===== src/rtl/puf_test_pkg.sv =====
// Shared types and helpers for the PUF self-test controller.
// Holds the FSM state encoding, the counter-width helper and saturating addition.
package puf_test_pkg;

    typedef enum logic [2:0] {
        IDLE,
        INIT,
        ISSUE,
        WAIT_PUF,
        WAIT_RES,
        STORE,
        DONE
    } state_t;

    // Counter width for a range of n values, never narrower than one bit.
    function automatic int cw(input int n);
        int w;
        w = $clog2(n);
        return (w < 1) ? 1 : w;
    endfunction

    function automatic logic [31:0] sat_add(input logic [31:0] v,
                                            input logic [31:0] inc,
                                            input logic [31:0] maxv);
        logic [32:0] s;
        s = {1'b0, v} + {1'b0, inc};
        return (s > {1'b0, maxv}) ? maxv : s[31:0];
    endfunction

endpackage


===== src/rtl/puf_pass_accum.sv =====
// Bank of NUM_TESTS saturating pass counters with synchronous clear, a shared
// increment enable and an indexed read port used while results are stored.
module puf_pass_accum
    import puf_test_pkg::*;
#(
    parameter int NUM_TESTS = 8,
    parameter int CNT_W     = 8,
    parameter int IDX_W     = 3
) (
    input  logic                 i_clk,
    input  logic                 i_rst_n,
    input  logic                 i_clear,
    input  logic                 i_en,
    input  logic [NUM_TESTS-1:0] i_result,
    input  logic [IDX_W-1:0]     i_idx,
    output logic [CNT_W-1:0]     o_rdata
);

    localparam logic [31:0] CNT_MAX = 32'((64'd1 << CNT_W) - 64'd1);

    logic [CNT_W-1:0] r_cnt [NUM_TESTS];

    always_ff @(posedge i_clk or negedge i_rst_n) begin
        if (!i_rst_n) begin
            for (int i = 0; i < NUM_TESTS; i++) r_cnt[i] <= '0;
        end else if (i_clear) begin
            for (int i = 0; i < NUM_TESTS; i++) r_cnt[i] <= '0;
        end else if (i_en) begin
            for (int i = 0; i < NUM_TESTS; i++)
                r_cnt[i] <= CNT_W'(sat_add(32'(r_cnt[i]), 32'(i_result[i]), CNT_MAX));
        end
    end

    // Indices beyond the bank (e.g. the bias slot) read back as zero.
    always_comb begin
        o_rdata = '0;
        for (int i = 0; i < NUM_TESTS; i++)
            if (i_idx == IDX_W'(i)) o_rdata = r_cnt[i];
    end

endmodule


===== src/rtl/puf_test_ctrl.sv =====
// PUF self-test controller: triggers evaluations, streams one selected response
// bit per evaluation to the tester, accumulates pass counts and stores them.
// Optional macro PUF_TEST_BIAS_EN adds a ones counter written after the pass counts.
module puf_test_ctrl
    import puf_test_pkg::*;
#(
    parameter int CHALLENGE_WIDTH = 32,
    parameter int RESP_W          = 6,
    parameter int NUM_TESTS       = 8,
    parameter int BITS_PER_ROUND  = 20000,
    parameter int NUM_ROUNDS      = 255,
    parameter int CNT_W           = 8,
    parameter int ADDR_W          = 13,
    parameter int DATA_W          = 8
) (
    input  logic                       i_clk,
    input  logic                       i_rst_n,
    input  logic                       i_start,
    input  logic                       i_abort,
    input  logic [cw(RESP_W)-1:0]      i_resp_sel,
    input  logic                       i_use_xor,
    input  logic [CHALLENGE_WIDTH-1:0] i_rng_c,
    output logic [CHALLENGE_WIDTH-1:0] o_challenge,
    output logic                       o_puf_trigger,
    input  logic                       i_puf_done,
    input  logic [RESP_W-1:0]          i_raw_response,
    input  logic                       i_xor_response,
    output logic                       o_test_bit,
    output logic                       o_test_bit_valid,
    output logic                       o_round_end,
    input  logic                       i_result_valid,
    input  logic [NUM_TESTS-1:0]       i_test_result,
    output logic                       o_mem_we,
    output logic [ADDR_W-1:0]          o_mem_waddr,
    output logic [DATA_W-1:0]          o_mem_din,
    output logic                       o_busy,
    output logic                       o_test_done
);

    localparam int RSEL_W = cw(RESP_W);
    localparam int BIT_W  = cw(BITS_PER_ROUND);
    localparam int RND_W  = cw(NUM_ROUNDS);
`ifdef PUF_TEST_BIAS_EN
    localparam int STORE_LEN = NUM_TESTS + 1;
`else
    localparam int STORE_LEN = NUM_TESTS;
`endif
    localparam int IDX_W  = cw(STORE_LEN);

    state_t                     r_state;
    state_t                     w_next;
    logic [BIT_W-1:0]           r_bit_cnt;
    logic [RND_W-1:0]           r_round_cnt;
    logic [IDX_W-1:0]           r_idx;
    logic [RSEL_W-1:0]          r_resp_sel;
    logic                       r_use_xor;
    logic [CHALLENGE_WIDTH-1:0] r_challenge;
    logic                       r_puf_trigger;
    logic                       r_test_bit;
    logic                       r_test_bit_valid;
    logic                       r_round_end;

    logic                       w_abort;
    logic                       w_launch;
    logic                       w_take_bit;
    logic                       w_take_res;
    logic                       w_last_bit;
    logic                       w_last_round;
    logic                       w_last_store;
    logic                       w_raw_bit;
    logic                       w_sel_bit;
    logic                       w_clear;
    logic [CNT_W-1:0]           w_pass_rdata;
    logic [DATA_W-1:0]          w_store_data;

    // Abort outranks every other event; it has no meaning while already idle.
    assign w_abort      = i_abort && (r_state != IDLE);
    assign w_launch     = i_start && ((r_state == IDLE) || (r_state == DONE)) && !w_abort;
    assign w_take_bit   = (r_state == WAIT_PUF) && i_puf_done && !w_abort;
    assign w_take_res   = (r_state == WAIT_RES) && i_result_valid && !w_abort;
    assign w_last_bit   = (r_bit_cnt == BIT_W'(BITS_PER_ROUND - 1));
    assign w_last_round = (r_round_cnt == RND_W'(NUM_ROUNDS - 1));
    assign w_last_store = (r_idx == IDX_W'(STORE_LEN - 1));
    assign w_clear      = (r_state == INIT);

    always_comb begin
        w_raw_bit = 1'b0;
        for (int i = 0; i < RESP_W; i++)
            if (r_resp_sel == RSEL_W'(i)) w_raw_bit = i_raw_response[i];
    end

    assign w_sel_bit = r_use_xor ? i_xor_response : w_raw_bit;

    puf_pass_accum #(
        .NUM_TESTS (NUM_TESTS),
        .CNT_W     (CNT_W),
        .IDX_W     (IDX_W)
    ) u_accum (
        .i_clk    (i_clk),
        .i_rst_n  (i_rst_n),
        .i_clear  (w_clear),
        .i_en     (w_take_res),
        .i_result (i_test_result),
        .i_idx    (r_idx),
        .o_rdata  (w_pass_rdata)
    );

`ifdef PUF_TEST_BIAS_EN
    localparam int          TOTAL_W  = $clog2(BITS_PER_ROUND * NUM_ROUNDS);
    localparam int          BIAS_SH  = (TOTAL_W > DATA_W) ? (TOTAL_W - DATA_W) : 0;
    localparam logic [31:0] ONES_MAX = 32'((64'd1 << DATA_W) - 64'd1);

    logic [DATA_W-1:0] r_ones_cnt;

    always_ff @(posedge i_clk or negedge i_rst_n) begin
        if (!i_rst_n)
            r_ones_cnt <= '0;
        else if (w_clear)
            r_ones_cnt <= '0;
        else if (w_take_bit && w_sel_bit)
            r_ones_cnt <= DATA_W'(sat_add(32'(r_ones_cnt), 32'd1, ONES_MAX));
    end

    assign w_store_data = (r_idx == IDX_W'(NUM_TESTS)) ? DATA_W'(r_ones_cnt >> BIAS_SH)
                                                       : DATA_W'(w_pass_rdata);
`else
    assign w_store_data = DATA_W'(w_pass_rdata);
`endif

    always_ff @(posedge i_clk or negedge i_rst_n) begin
        if (!i_rst_n) r_state <= IDLE;
        else          r_state <= w_next;
    end

    always_comb begin
        w_next = r_state;
        case (r_state)
            IDLE:     if (w_launch) w_next = INIT;
            INIT:     w_next = ISSUE;
            ISSUE:    w_next = WAIT_PUF;
            WAIT_PUF: if (w_take_bit) w_next = w_last_bit ? WAIT_RES : ISSUE;
            WAIT_RES: if (w_take_res) w_next = w_last_round ? STORE : ISSUE;
            STORE:    if (w_last_store) w_next = DONE;
            DONE:     if (w_launch) w_next = INIT;
            default:  w_next = IDLE;
        endcase
        if (w_abort) w_next = IDLE;
    end

    always_comb begin
        o_busy      = (r_state != IDLE) && (r_state != DONE);
        o_test_done = (r_state == DONE);
        o_mem_we    = (r_state == STORE);
        o_mem_waddr = '0;
        o_mem_din   = '0;
        if (r_state == STORE) begin
            o_mem_waddr = ADDR_W'(r_idx);
            o_mem_din   = w_store_data;
        end
    end

    // Trigger is registered with the challenge so the PUF sees both together.
    always_ff @(posedge i_clk or negedge i_rst_n) begin
        if (!i_rst_n) begin
            r_bit_cnt        <= '0;
            r_round_cnt      <= '0;
            r_idx            <= '0;
            r_resp_sel       <= '0;
            r_use_xor        <= 1'b0;
            r_challenge      <= '0;
            r_puf_trigger    <= 1'b0;
            r_test_bit       <= 1'b0;
            r_test_bit_valid <= 1'b0;
            r_round_end      <= 1'b0;
        end else begin
            r_puf_trigger    <= (r_state == ISSUE) && !w_abort;
            r_test_bit_valid <= w_take_bit;
            r_round_end      <= w_take_bit && w_last_bit;
            if (w_launch) begin
                r_resp_sel <= i_resp_sel;
                r_use_xor  <= i_use_xor;
            end
            if (w_clear) begin
                r_bit_cnt   <= '0;
                r_round_cnt <= '0;
                r_idx       <= '0;
            end
            if ((r_state == ISSUE) && !w_abort) r_challenge <= i_rng_c;
            if (w_take_bit) begin
                r_test_bit <= w_sel_bit;
                r_bit_cnt  <= w_last_bit ? '0 : r_bit_cnt + 1'b1;
            end
            if (w_take_res)
                r_round_cnt <= w_last_round ? '0 : r_round_cnt + 1'b1;
            if ((r_state == STORE) && !w_abort)
                r_idx <= w_last_store ? '0 : r_idx + 1'b1;
        end
    end

    assign o_challenge      = r_challenge;
    assign o_puf_trigger    = r_puf_trigger;
    assign o_test_bit       = r_test_bit;
    assign o_test_bit_valid = r_test_bit_valid;
    assign o_round_end      = r_round_end;

endmodule


===== config.mk =====
export PLATFORM = ihp-sg13g2
export DESIGN_NAME = puf_test_ctrl
export DESIGN_NICKNAME = d
export VERILOG_FILES = /design/src/rtl/puf_test_pkg.sv /design/src/rtl/puf_pass_accum.sv /design/src/rtl/puf_test_ctrl.sv
export SDC_FILE = /design/constraint.sdc
export NUM_CORES = 1
export LEC_CHECK = 0
export BUFFER_PORTS_ARGS = -buffer_cell sg13g2_buf_2
export CORE_MARGIN = 30
export CORE_UTILIZATION = 63
export CTS_BUF_LIST = sg13g2_buf_4 sg13g2_buf_8
export CTS_CLUSTER_SIZE = 6
export DETAILED_ROUTE_END_ITERATION = 12
export PLACE_DENSITY = 0.89
export SLEW_MARGIN = 10
export SYNTH_ARGS = -nofsm -noshare
export SYNTH_HDL_FRONTEND = slang
export SYNTH_SLANG_ARGS = --single-unit

===== constraint.sdc =====
create_clock -name i_clk -period 2.6 [get_ports i_clk]
set_input_delay 0.26 -clock i_clk [delete_from_list [all_inputs] [get_ports i_clk]]
set_output_delay 0.26 -clock i_clk [all_outputs]
set_load 0.005 [all_outputs]

==> results.py, run 1 <==
metrics = {
    "floorplanning": {
        "taps": 0,
        "dieArea_sq_mm": 0.0417,
        "fp.dieW_um": 204,
        "num_io_pins": 117,
        "core_sq_mm": 0.0207,
        "rows": 38,
        "die_h_um": 204,
        "initial_core_util_pct": 63.4,
    },
    "min_path": {
        "min_path_type": "in -> reg",
        "whs_path_depth": 2,
    },
    "clock_tree": {
        "clk_path_buf_depth": 3,
        "root_buffer": "buf_8",
        "cts_setup_buffers": 0,
        "htreeDepth": 5,
        "clock_latency_ns": 0.30,
        "post_cts_resized": 0,
        "cts_buffers": 49,
        "cts_hold_buf": 0,
        "clk_pin_slew_worst_paths_ns": 0.03,
        "cts.sinks": 133,
        "cts_tree": "built",
    },
    "power_and_ir_drop": {
        "clkPwrFrac_pct": 31.9,
        "power.internal_mw": 5.08,
        "power.density_mw_per_mm2": 423,
        "power.leakage_nw": 444,
        "switching_share_pct": 21.2,
        "p_comb_share_pct": 16.4,
        "ir_drop_uv": 4310,
        "power_frac_seq_pct": 51.7,
        "p_sw_mw": 1.37,
    },
    "route": {
        "drt_iter0_drc": 594,
        "antenna_left": 0,
        "dr.pass1.iters": 5,
        "vias": 6603,
        "wirelength_um": 29600,
        "vias_per_cell": 7.09,
        "wl_per_cell_um": 31.8,
        "drcViolationCount": 0,
    },
    "worst_setup_path": {
        "cp_cell_sequence": "buf_1 -> nor2b_1 -> nand3_1 -> buf_2 -> buf_1 -> nor2_1 -> o21ai_1 -> o21ai_1",
        "endpoint_kind": "flop",
        "r2r_slack_ns": 0.73,
        "cp-start-kind": "flop",
        "crit_fanout": 8,
        "cp_top_family": "simple AND/OR/NAND/NOR gates",
        "path_buf_inv": 3,
        "crit_required_ns": 2.77,
        "crit_slowest_cell": "nand3_1",
        "cp.depth": 8,
        "r2r_cells": 8,
        "cp.arrival_ns": 2.04,
        "critPathKind": "reg -> reg",
        "max_stage_delay_ns": 0.49,
    },
    "timing": {
        "drv_slew": 0,
        "rsz0062_at_grt": "false",
        "fmax_mhz": 534,
        "tns_ns": 0,
        "setup_viol": 0,
        "finalCritPeriodShare_pct": 72.1,
        "max_slew_margin_pct": 79.7,
        "period_needed_ns": 1.87,
        "drv_fanout": 1,
        "hold_viol_final": 0,
        "finClkSkew_ns": 0.00677,
        "setup_slack_ns": 0.726,
        "tightest_slew_ns": 0.509,
    },
    "grt": {
        "overflow": 0,
        "grt_pass1_wl_um": 45000,
        "grt_pass1_vias": 6448,
        "grt_max_degree": 17,
        "gr-usage-all-layers_pct": 9.27,
        "antenna_found_initial": 0,
    },
    "final_layout": {
        "layout_common_cells": "dfrbpq_1 (133), buf_2 (107), a21oi_1 (72), buf_1 (64), nor2_1 (53)",
        "final_common_cell": "dfrbpq_1",
        "nets": 985,
        "syn_to_final_growth_pct": 16.2,
        "diodes": 0,
        "drive_gt1_share_pct": 19.3,
        "fin_cells": 931,
    },
    "synth": {
        "syn_area_sq_mm": 0.0131,
        "yosysSeqAreaShare_pct": 49.7,
        "yosysUniqueCellTypes": 37,
        "syn_area_per_cell_sq_um": 17.3,
        "yosys_warnings": 1,
        "ys_ff_latch": 133,
        "synth_cells": 760,
    },
    "place": {
        "dp.final_hpwl_um": 22700,
        "pre_cts_slack_ns": 0.807,
        "routabilityCongestion": 0.613,
        "port_buffers": 106,
        "placed_cells_incl_taps": 877,
    },
    "run_status": {
        "violations": "max-fanout violations",
        "status": "finished with violations",
    },
    "flow_run": {
        "drv_cap": 0,
    },
}
==> cell type report <==
class	instances	area [sq um]
Clock buffer	49	1160
Sequential cell	133	6520
Fill cell	882	5440
Clock inverter	5	27.2
Timing Repair Buffer	171	1440
Inverter	38	209
Tie cell	10	72.6
Multi-Input combinational cell	525	5830
==> kinds of logic after synthesis <==
| logic type | count (synthesis) | synth area share [%] |
|---|---|---|
| AND/OR/NAND/NOR | 289 | 21.2 |
| AO/OA/AOI/OAI | 169 | 13.1 |
| buffers and inverters | 101 | 5.85 |
| flip-flops | 133 | 49.7 |
| multiplexers | 58 | 9.10 |
| XOR/XNOR | 9 | 0.996 |
| other | 1 | 0.0553 |
==> metal layers <==
layer | wire length, um | vias to the layer above | global-route usage [%] | part of all wire (%)
Metal1 | - | 3159 | - | -
Metal2 | 14900 | 3097 | 24.0 | 50
Metal3 | 12800 | 347 | 13.8 | 43
Metal4 | 1910 | 0 | 0.579 | 6.4
Metal5 | 0 | - | 0 | 0
==> registers in the layout, summed over array words and instances (netlist names) <==
| name | flops |
|---|---|
| u_accum.r_cnt | 64 |
| o_challenge | 32 |
| r_bit_cnt | 15 |
| r_round_cnt | 8 |
| r_idx | 3 |
| r_resp_sel | 3 |
| r_state | 3 |
| o_puf_trigger | 1 |
| o_round_end | 1 |
| o_test_bit | 1 |
| o_test_bit_valid | 1 |
| r_use_xor | 1 |
==> path summary, 6_finish.rpt <==
path,from,endpoint
min reg2reg,o_test_bit,o_test_bit
min in group asynchronous,i_rst_n,u_accum.r_cnt[6]
max,r_state[2],u_accum.r_cnt[4]
min,i_use_xor,r_use_xor
max in group asynchronous,i_rst_n,o_challenge[28]
max reg2reg,r_state[2],u_accum.r_cnt[4]
==> metrics by stage <==
step / utilization [%] / cell area, sq um / total power [mW] / hold slack (ns)
floorplan: - / 13200 / 3.94 / 0.281
global placement: 68.0 / 14100 / 4.34 / 0.297
finish: 73.7 / 15200 / 6.45 / 0.157
detailed placement: 68.0 / 14100 / 4.39 / 0.305
CTS: 73.7 / 15200 / 6.46 / 0.137
global route: 73.7 / 15200 / 6.67 / 0.134
==> synthesized netlist by cell type <==
master	number	area (sq um)
nand3b_1	4	50.8
a21o_1	12	152
nor2b_1	21	191
buf_4	10	145
o21ai_1	50	454
nor2_2	4	43.5
nand2b_1	12	109
and4_1	13	189
nor4_2	5	109
xnor2_1	7	102
inv_2	1	7.26
tielo	1	7.26
a22oi_1	12	130
and3_1	5	63.5
mux4_1	7	267
a21oi_1	72	653
mux2_1	50	907
nor4_1	7	76.2
buf_1	37	269
inv_1	37	201
nand3_1	31	281
mux2_2	1	20.0
nand2_1	37	269
or3_1	6	76.2
nor2_1	53	385
nand2_2	1	10.9
a21oi_2	2	29.0
nand4_1	23	250
buf_2	16	145
nor3_2	9	147
and2_1	22	200
nor3_1	28	254
and4_2	1	16.3
xor2_1	2	29.0
dfrbpq_1	133	6520
or2_1	7	63.5
a221oi_1	21	305
==> power groups by stage <==
stage                     sequential [mW]  combinational [mW]  clock, mW
after detailed placement             3.35                1.04          0
after floorplan                      3.33               0.612          0
after CTS                            3.33                1.06       2.07
after global routing                 3.36                1.15       2.17
after global placement               3.33                1.01          0
final                                3.33                1.05       2.06
Note: power is estimated with default switching activity, not from simulation.
==> inputs of run 2 (changes only) <==
Settings changed: CORE_UTILIZATION 63 to 53, PLACE_DENSITY 0.89 to 0.8.
Clock period 2.6 ns to 1.7 ns, I/O delays scaled along.
==> results.py, run 2 (synthesis gave the netlist of run 1 again) <==
metrics = {
    "timing": {
        "finalCritPeriodShare_pct": 93.3,
        "tightest_slew_ns": 0.401,
        "setup_slack_ns": 0.114,
        "drv_slew": 0,
        "max_slew_margin_pct": 84.0,
        "drv_fanout": 1,
        "setup_viol": 0,
        "fmax_mhz": 631,
        "tns_ns": 0,
        "holdWs_ns": 0.0596,
        "rsz0062_at_grt": "false",
        "hold_viol_final": 0,
        "period_needed_ns": 1.59,
        "finClkSkew_ns": 0.00730,
    },
    "grt": {
        "grt-busiest-layer": "Metal2",
        "antenna_found_initial": 0,
        "gr-usage-all-layers_pct": 7.90,
        "grtUsagemetal4_pct": 0.201,
        "overflow": 0,
        "use_metal3_pct": 13.1,
        "globalRoutemetal2Util_pct": 18.9,
        "grt_pass1_wl_um": 43800,
        "grt_pass1_vias": 6344,
        "grt_max_degree": 17,
    },
    "route": {
        "dr.pass1.iters": 5,
        "detailroute.wirelength.metal4_um": 1430,
        "drt_iter0_drc": 354,
        "wl_metal3_um": 13300,
        "wl_metal2_um": 13700,
        "wirelength_um": 28400,
        "vias": 6380,
        "vias_per_cell": 6.74,
        "wl_per_cell_um": 30.0,
        "antenna_left": 0,
        "drcViolationCount": 0,
    },
    "run_status": {
        "violations": "max-fanout violations",
        "status": "finished with violations",
    },
    "floorplanning": {
        "initial_core_util_pct": 53.9,
        "fp.dieW_um": 217,
        "rows": 41,
        "die_h_um": 217,
        "core_sq_mm": 0.0243,
        "dieArea_sq_mm": 0.0472,
        "num_io_pins": 117,
        "taps": 0,
    },
    "clock_tree": {
        "post_cts_resized": 0,
        "htreeDepth": 5,
        "cts.sinks": 133,
        "clk_path_buf_depth": 3,
        "clk_pin_slew_worst_paths_ns": 0.02,
        "cts_buffers": 49,
        "cts_tree": "built",
        "root_buffer": "buf_8",
        "cts_setup_buffers": 0,
        "cts_hold_buf": 0,
        "clock_latency_ns": 0.30,
    },
    "flow_run": {
        "drv_cap": 0,
    },
    "worst_setup_path": {
        "crit_required_ns": 1.53,
        "reg2reg_from": "u_accum.r_cnt[41]",
        "cp.arrival_ns": 1.42,
        "cp-start-kind": "flop",
        "reg2reg_to": "u_accum.r_cnt[47]",
        "r2r_slack_ns": 0.30,
        "r2r_cells": 5,
        "crit_fanout": 8,
        "endpoint_kind": "output port",
        "critPathKind": "reg -> out",
    },
    "final_layout": {
        "syn_to_final_growth_pct": 17.2,
        "diodes": 0,
        "largest_reg_flops": 64,
        "top_register": "u_accum.r_cnt",
        "final_common_cell": "dfrbpq_1",
        "fill_cells": 1190,
        "fin_util_pct": 63.2,
        "layout_common_cells": "dfrbpq_1 (133), buf_2 (114), buf_1 (73), a21oi_1 (72), nor2_1 (53)",
        "drive_gt1_share_pct": 19.9,
        "nets": 1001,
    },
    "power_and_ir_drop": {
        "power.leakage_nw": 657,
        "power.density_mw_per_mm2": 641,
        "ir_drop_uv": 8940,
    },
    "min_path": {
        "hold_start": "i_resp_sel[0]",
        "holdPathEnd": "r_resp_sel[0]",
        "whs_path_depth": 2,
        "min_path_type": "in -> reg",
    },
    "place": {
        "pre_cts_slack_ns": 0.338,
        "port_buffers": 106,
        "dp.final_hpwl_um": 21700,
        "routabilityCongestion": 0.584,
    },
}
==> run 2: worst max-delay path by stage <==
stage / slack, ns / to / startpoint
3_3_place_gp: 0.35 / u_accum.r_cnt[54] / u_accum.r_cnt[49]
2_1_floorplan: 0.60 / r_bit_cnt[8] / r_state[0]
3_5_place_dp: 0.34 / r_bit_cnt[10] / i_abort
6_report: 0.11 / o_mem_din[4] / r_idx[2]
4_1_cts: 0.1 / o_mem_din[7] / r_state[0]
5_1_grt: 0.03 / o_mem_din[0] / r_idx[2]
==> run 2: stage by stage <==
stage	power [mW]	area (sq um)	instances
2_1_floorplan	6.02	13200	769
3_3_place_gp	6.69	14200	892
3_5_place_dp	6.72	14200	893
4_1_cts	9.88	15400	947
5_1_grt	10.2	15400	947
6_report	9.86	15400	947
==> run 2: report_power, final <==
part,internal [mW],switching [mW],total (mW)
Combinational,0.772,0.845,1.62
Clock,2.11,1.03,3.14
Sequential,4.91,0.189,5.10
==> run 2: critical path: stages, from the launching register on <==
cell and delay [ns]:
dfrbpq_1 0.23, buf_1 0.18, buf_1 0.18, nor2b_1 0.09, a22oi_1 0.09, nor2b_1 0.05, a221oi_1 0.10, a21oi_1 0.10
buf_2 0.09
==> run 2: layer usage <==
layer | vias up | share of wire (%)
Metal4 | 6 | 5.0
Metal2 | 2936 | 48
Metal5 | - | 0.13
Metal3 | 239 | 47
Metal1 | 3199 | -
==> run 2: area by class of cell <==
type	count	area (sq um)	share of cell area (%)
multi-input cells	525	5840	37.9
inverters	38	209	1.36
clock inverters	5	27.2	0.177
repair buffers	187	1560	10.2
tie cells	10	72.6	0.472
flip-flops and latches	133	6520	42.4
clock buffers	49	1160	7.52
==> inputs of run 3 (changes only) <==
Settings changed: CORE_UTILIZATION 53 to 42, PLACE_DENSITY 0.8 to 0.65.
==> results.py, run 3 (synthesis gave the netlist of run 1 again) <==
metrics = {
    "route": {
        "vias_per_cell": 6.42,
        "drt_iter0_drc": 248,
        "vias": 6077,
        "wl_per_cell_um": 30.0,
        "wl_metal2_um": 14300,
        "drcViolationCount": 0,
        "wirelength_um": 28400,
        "antenna_left": 0,
        "detailroute.wirelength.metal4_um": 599,
        "wl_metal3_um": 13400,
        "dr.pass1.iters": 4,
    },
    "worst_setup_path": {
        "r2r_slack_ns": 0.27,
        "crit_required_ns": 1.53,
        "critPathKind": "reg -> out",
        "reg2reg_from": "r_state[0]",
        "endpoint_kind": "output port",
        "r2r_cells": 6,
        "cp-start-kind": "flop",
        "crit_fanout": 7,
        "cp.arrival_ns": 1.39,
        "startpoint": "r_state[0]",
        "reg2reg_to": "o_challenge[8]",
    },
    "floorplanning": {
        "dieArea_sq_mm": 0.0561,
        "die_h_um": 237,
        "fp.dieW_um": 237,
        "initial_core_util_pct": 42.8,
        "core_sq_mm": 0.0306,
        "taps": 0,
        "rows": 46,
        "num_io_pins": 117,
    },
    "final_layout": {
        "fill_cells": 1739,
        "largest_reg_flops": 64,
        "final_common_cell": "dfrbpq_1",
        "top_register": "u_accum.r_cnt",
        "drive_gt1_share_pct": 20.2,
        "multi_input_area_sq_mm": 0.00583,
        "seq_area_sq_mm": 0.00652,
        "nets": 1001,
        "fin_area_sq_mm": 0.0154,
        "diodes": 0,
        "layout_common_cells": "dfrbpq_1 (132), buf_2 (112), a21oi_1 (72), buf_1 (70)",
        "syn_to_final_growth_pct": 17.7,
    },
    "timing": {
        "tns_ns": 0,
        "max_slew_margin_pct": 86.3,
        "setup_viol": 0,
        "period_needed_ns": 1.56,
        "tightest_slew_ns": 0.343,
        "rsz0062_at_grt": "false",
        "fmax_mhz": 642,
        "drv_fanout": 1,
        "setup_slack_ns": 0.142,
        "hold_viol_final": 0,
        "finalCritPeriodShare_pct": 91.7,
        "holdWs_ns": 0.0605,
        "finClkSkew_ns": 0.00693,
        "drv_slew": 0,
    },
    "min_path": {
        "holdPathEnd": "r_resp_sel[1]",
        "min_path_type": "in -> reg",
        "whs_path_depth": 2,
        "hold_start": "i_resp_sel[1]",
    },
    "power_and_ir_drop": {
        "power.leakage_nw": 1040,
        "power.density_mw_per_mm2": 640,
        "ir_drop_uv": 8490,
    },
    "place": {
        "routabilityCongestion": 0.561,
        "dp.final_hpwl_um": 22100,
        "dpl_cell_area_sq_mm": 0.0143,
        "port_buffers": 106,
        "pre_cts_slack_ns": 0.244,
    },
    "clock_tree": {
        "clock_latency_ns": 0.30,
        "clk_path_buf_depth": 3,
        "cts_hold_buf": 0,
        "clk_pin_slew_worst_paths_ns": 0.02,
        "root_buffer": "buf_8",
        "htreeDepth": 5,
        "cts_tree": "built",
        "cts.sinks": 133,
        "cts_buffers": 49,
    },
    "grt": {
        "grt_pass1_wl_um": 42800,
        "overflow": 0,
        "gr-usage-all-layers_pct": 6.65,
        "antenna_found_initial": 0,
        "grt_pass1_vias": 6412,
        "grt_max_degree": 17,
    },
    "run_status": {
        "status": "finished with violations",
        "violations": "max-fanout violations",
    },
    "flow_run": {
        "drv_cap": 0,
    },
}
[run 3: changes by cell type in the layout (fill, tap and decap cells not counted)]
cell,before,now
nor2b_2,1,0
buf_2,114,112
nor2b_1,20,21
dfrbpq_2,0,1
buf_8,49,53
buf_1,73,70
dfrbpq_1,133,132
buf_4,0,1
[run 3: report_power, final]
group          switching (mW)  internal [mW]
Sequential              0.182           4.91
Clock                    1.04           2.11
Combinational           0.835          0.802
[run 3: worst max path at each step]
stage / cells past startpoint / end
after global placement: 5 / o_challenge[8]
after global routing: 5 / o_mem_waddr[2]
after CTS: 7 / o_mem_din[5]
after floorplan: 7 / r_bit_cnt[8]
final: 4 / o_mem_din[7]
after detailed placement: 6 / o_challenge[8]
[run 3: repair_timing]
item | CTS | global route
hold endpoints to repair | 0 | 0
gates resized for setup | 0 | 1
setup endpoints to repair | 0 | 1
setup buffers | 0 | 0
[run 3: metal layers]
metal   up-vias  part of all wire [%]  global-route usage [%]
Metal1     3186                     -                       -
Metal5        -                     0                       0
Metal2     2811                    51                    15.6
Metal3       80                    47                    11.3
Metal4        0                   2.1                  0.0627
[run 3: layout make-up]
cell class | count | area share (%)
inverters | 38 | 1.35
flip-flops and latches | 133 | 42.2
clock inverters | 5 | 0.176
multi-input cells | 525 | 37.8
tie cells | 10 | 0.470
repair buffers | 187 | 10.6
clock buffers | 49 | 7.48
[run 3: worst max-delay path: stages, from the launching register on]
cell      delay [ns]
dfrbpq_1        0.24
nor2b_1         0.25
nand2_1         0.28
a21oi_1         0.19
buf_2           0.13
[run 3: through the flow]
step,power [mW],utilization [%],cells
floorplan,6.02,-,769
detailed placement,6.77,46.6,893
global route,10.3,50.4,947
finish,9.88,50.4,947
global placement,6.76,46.5,892
CTS,9.94,50.4,947
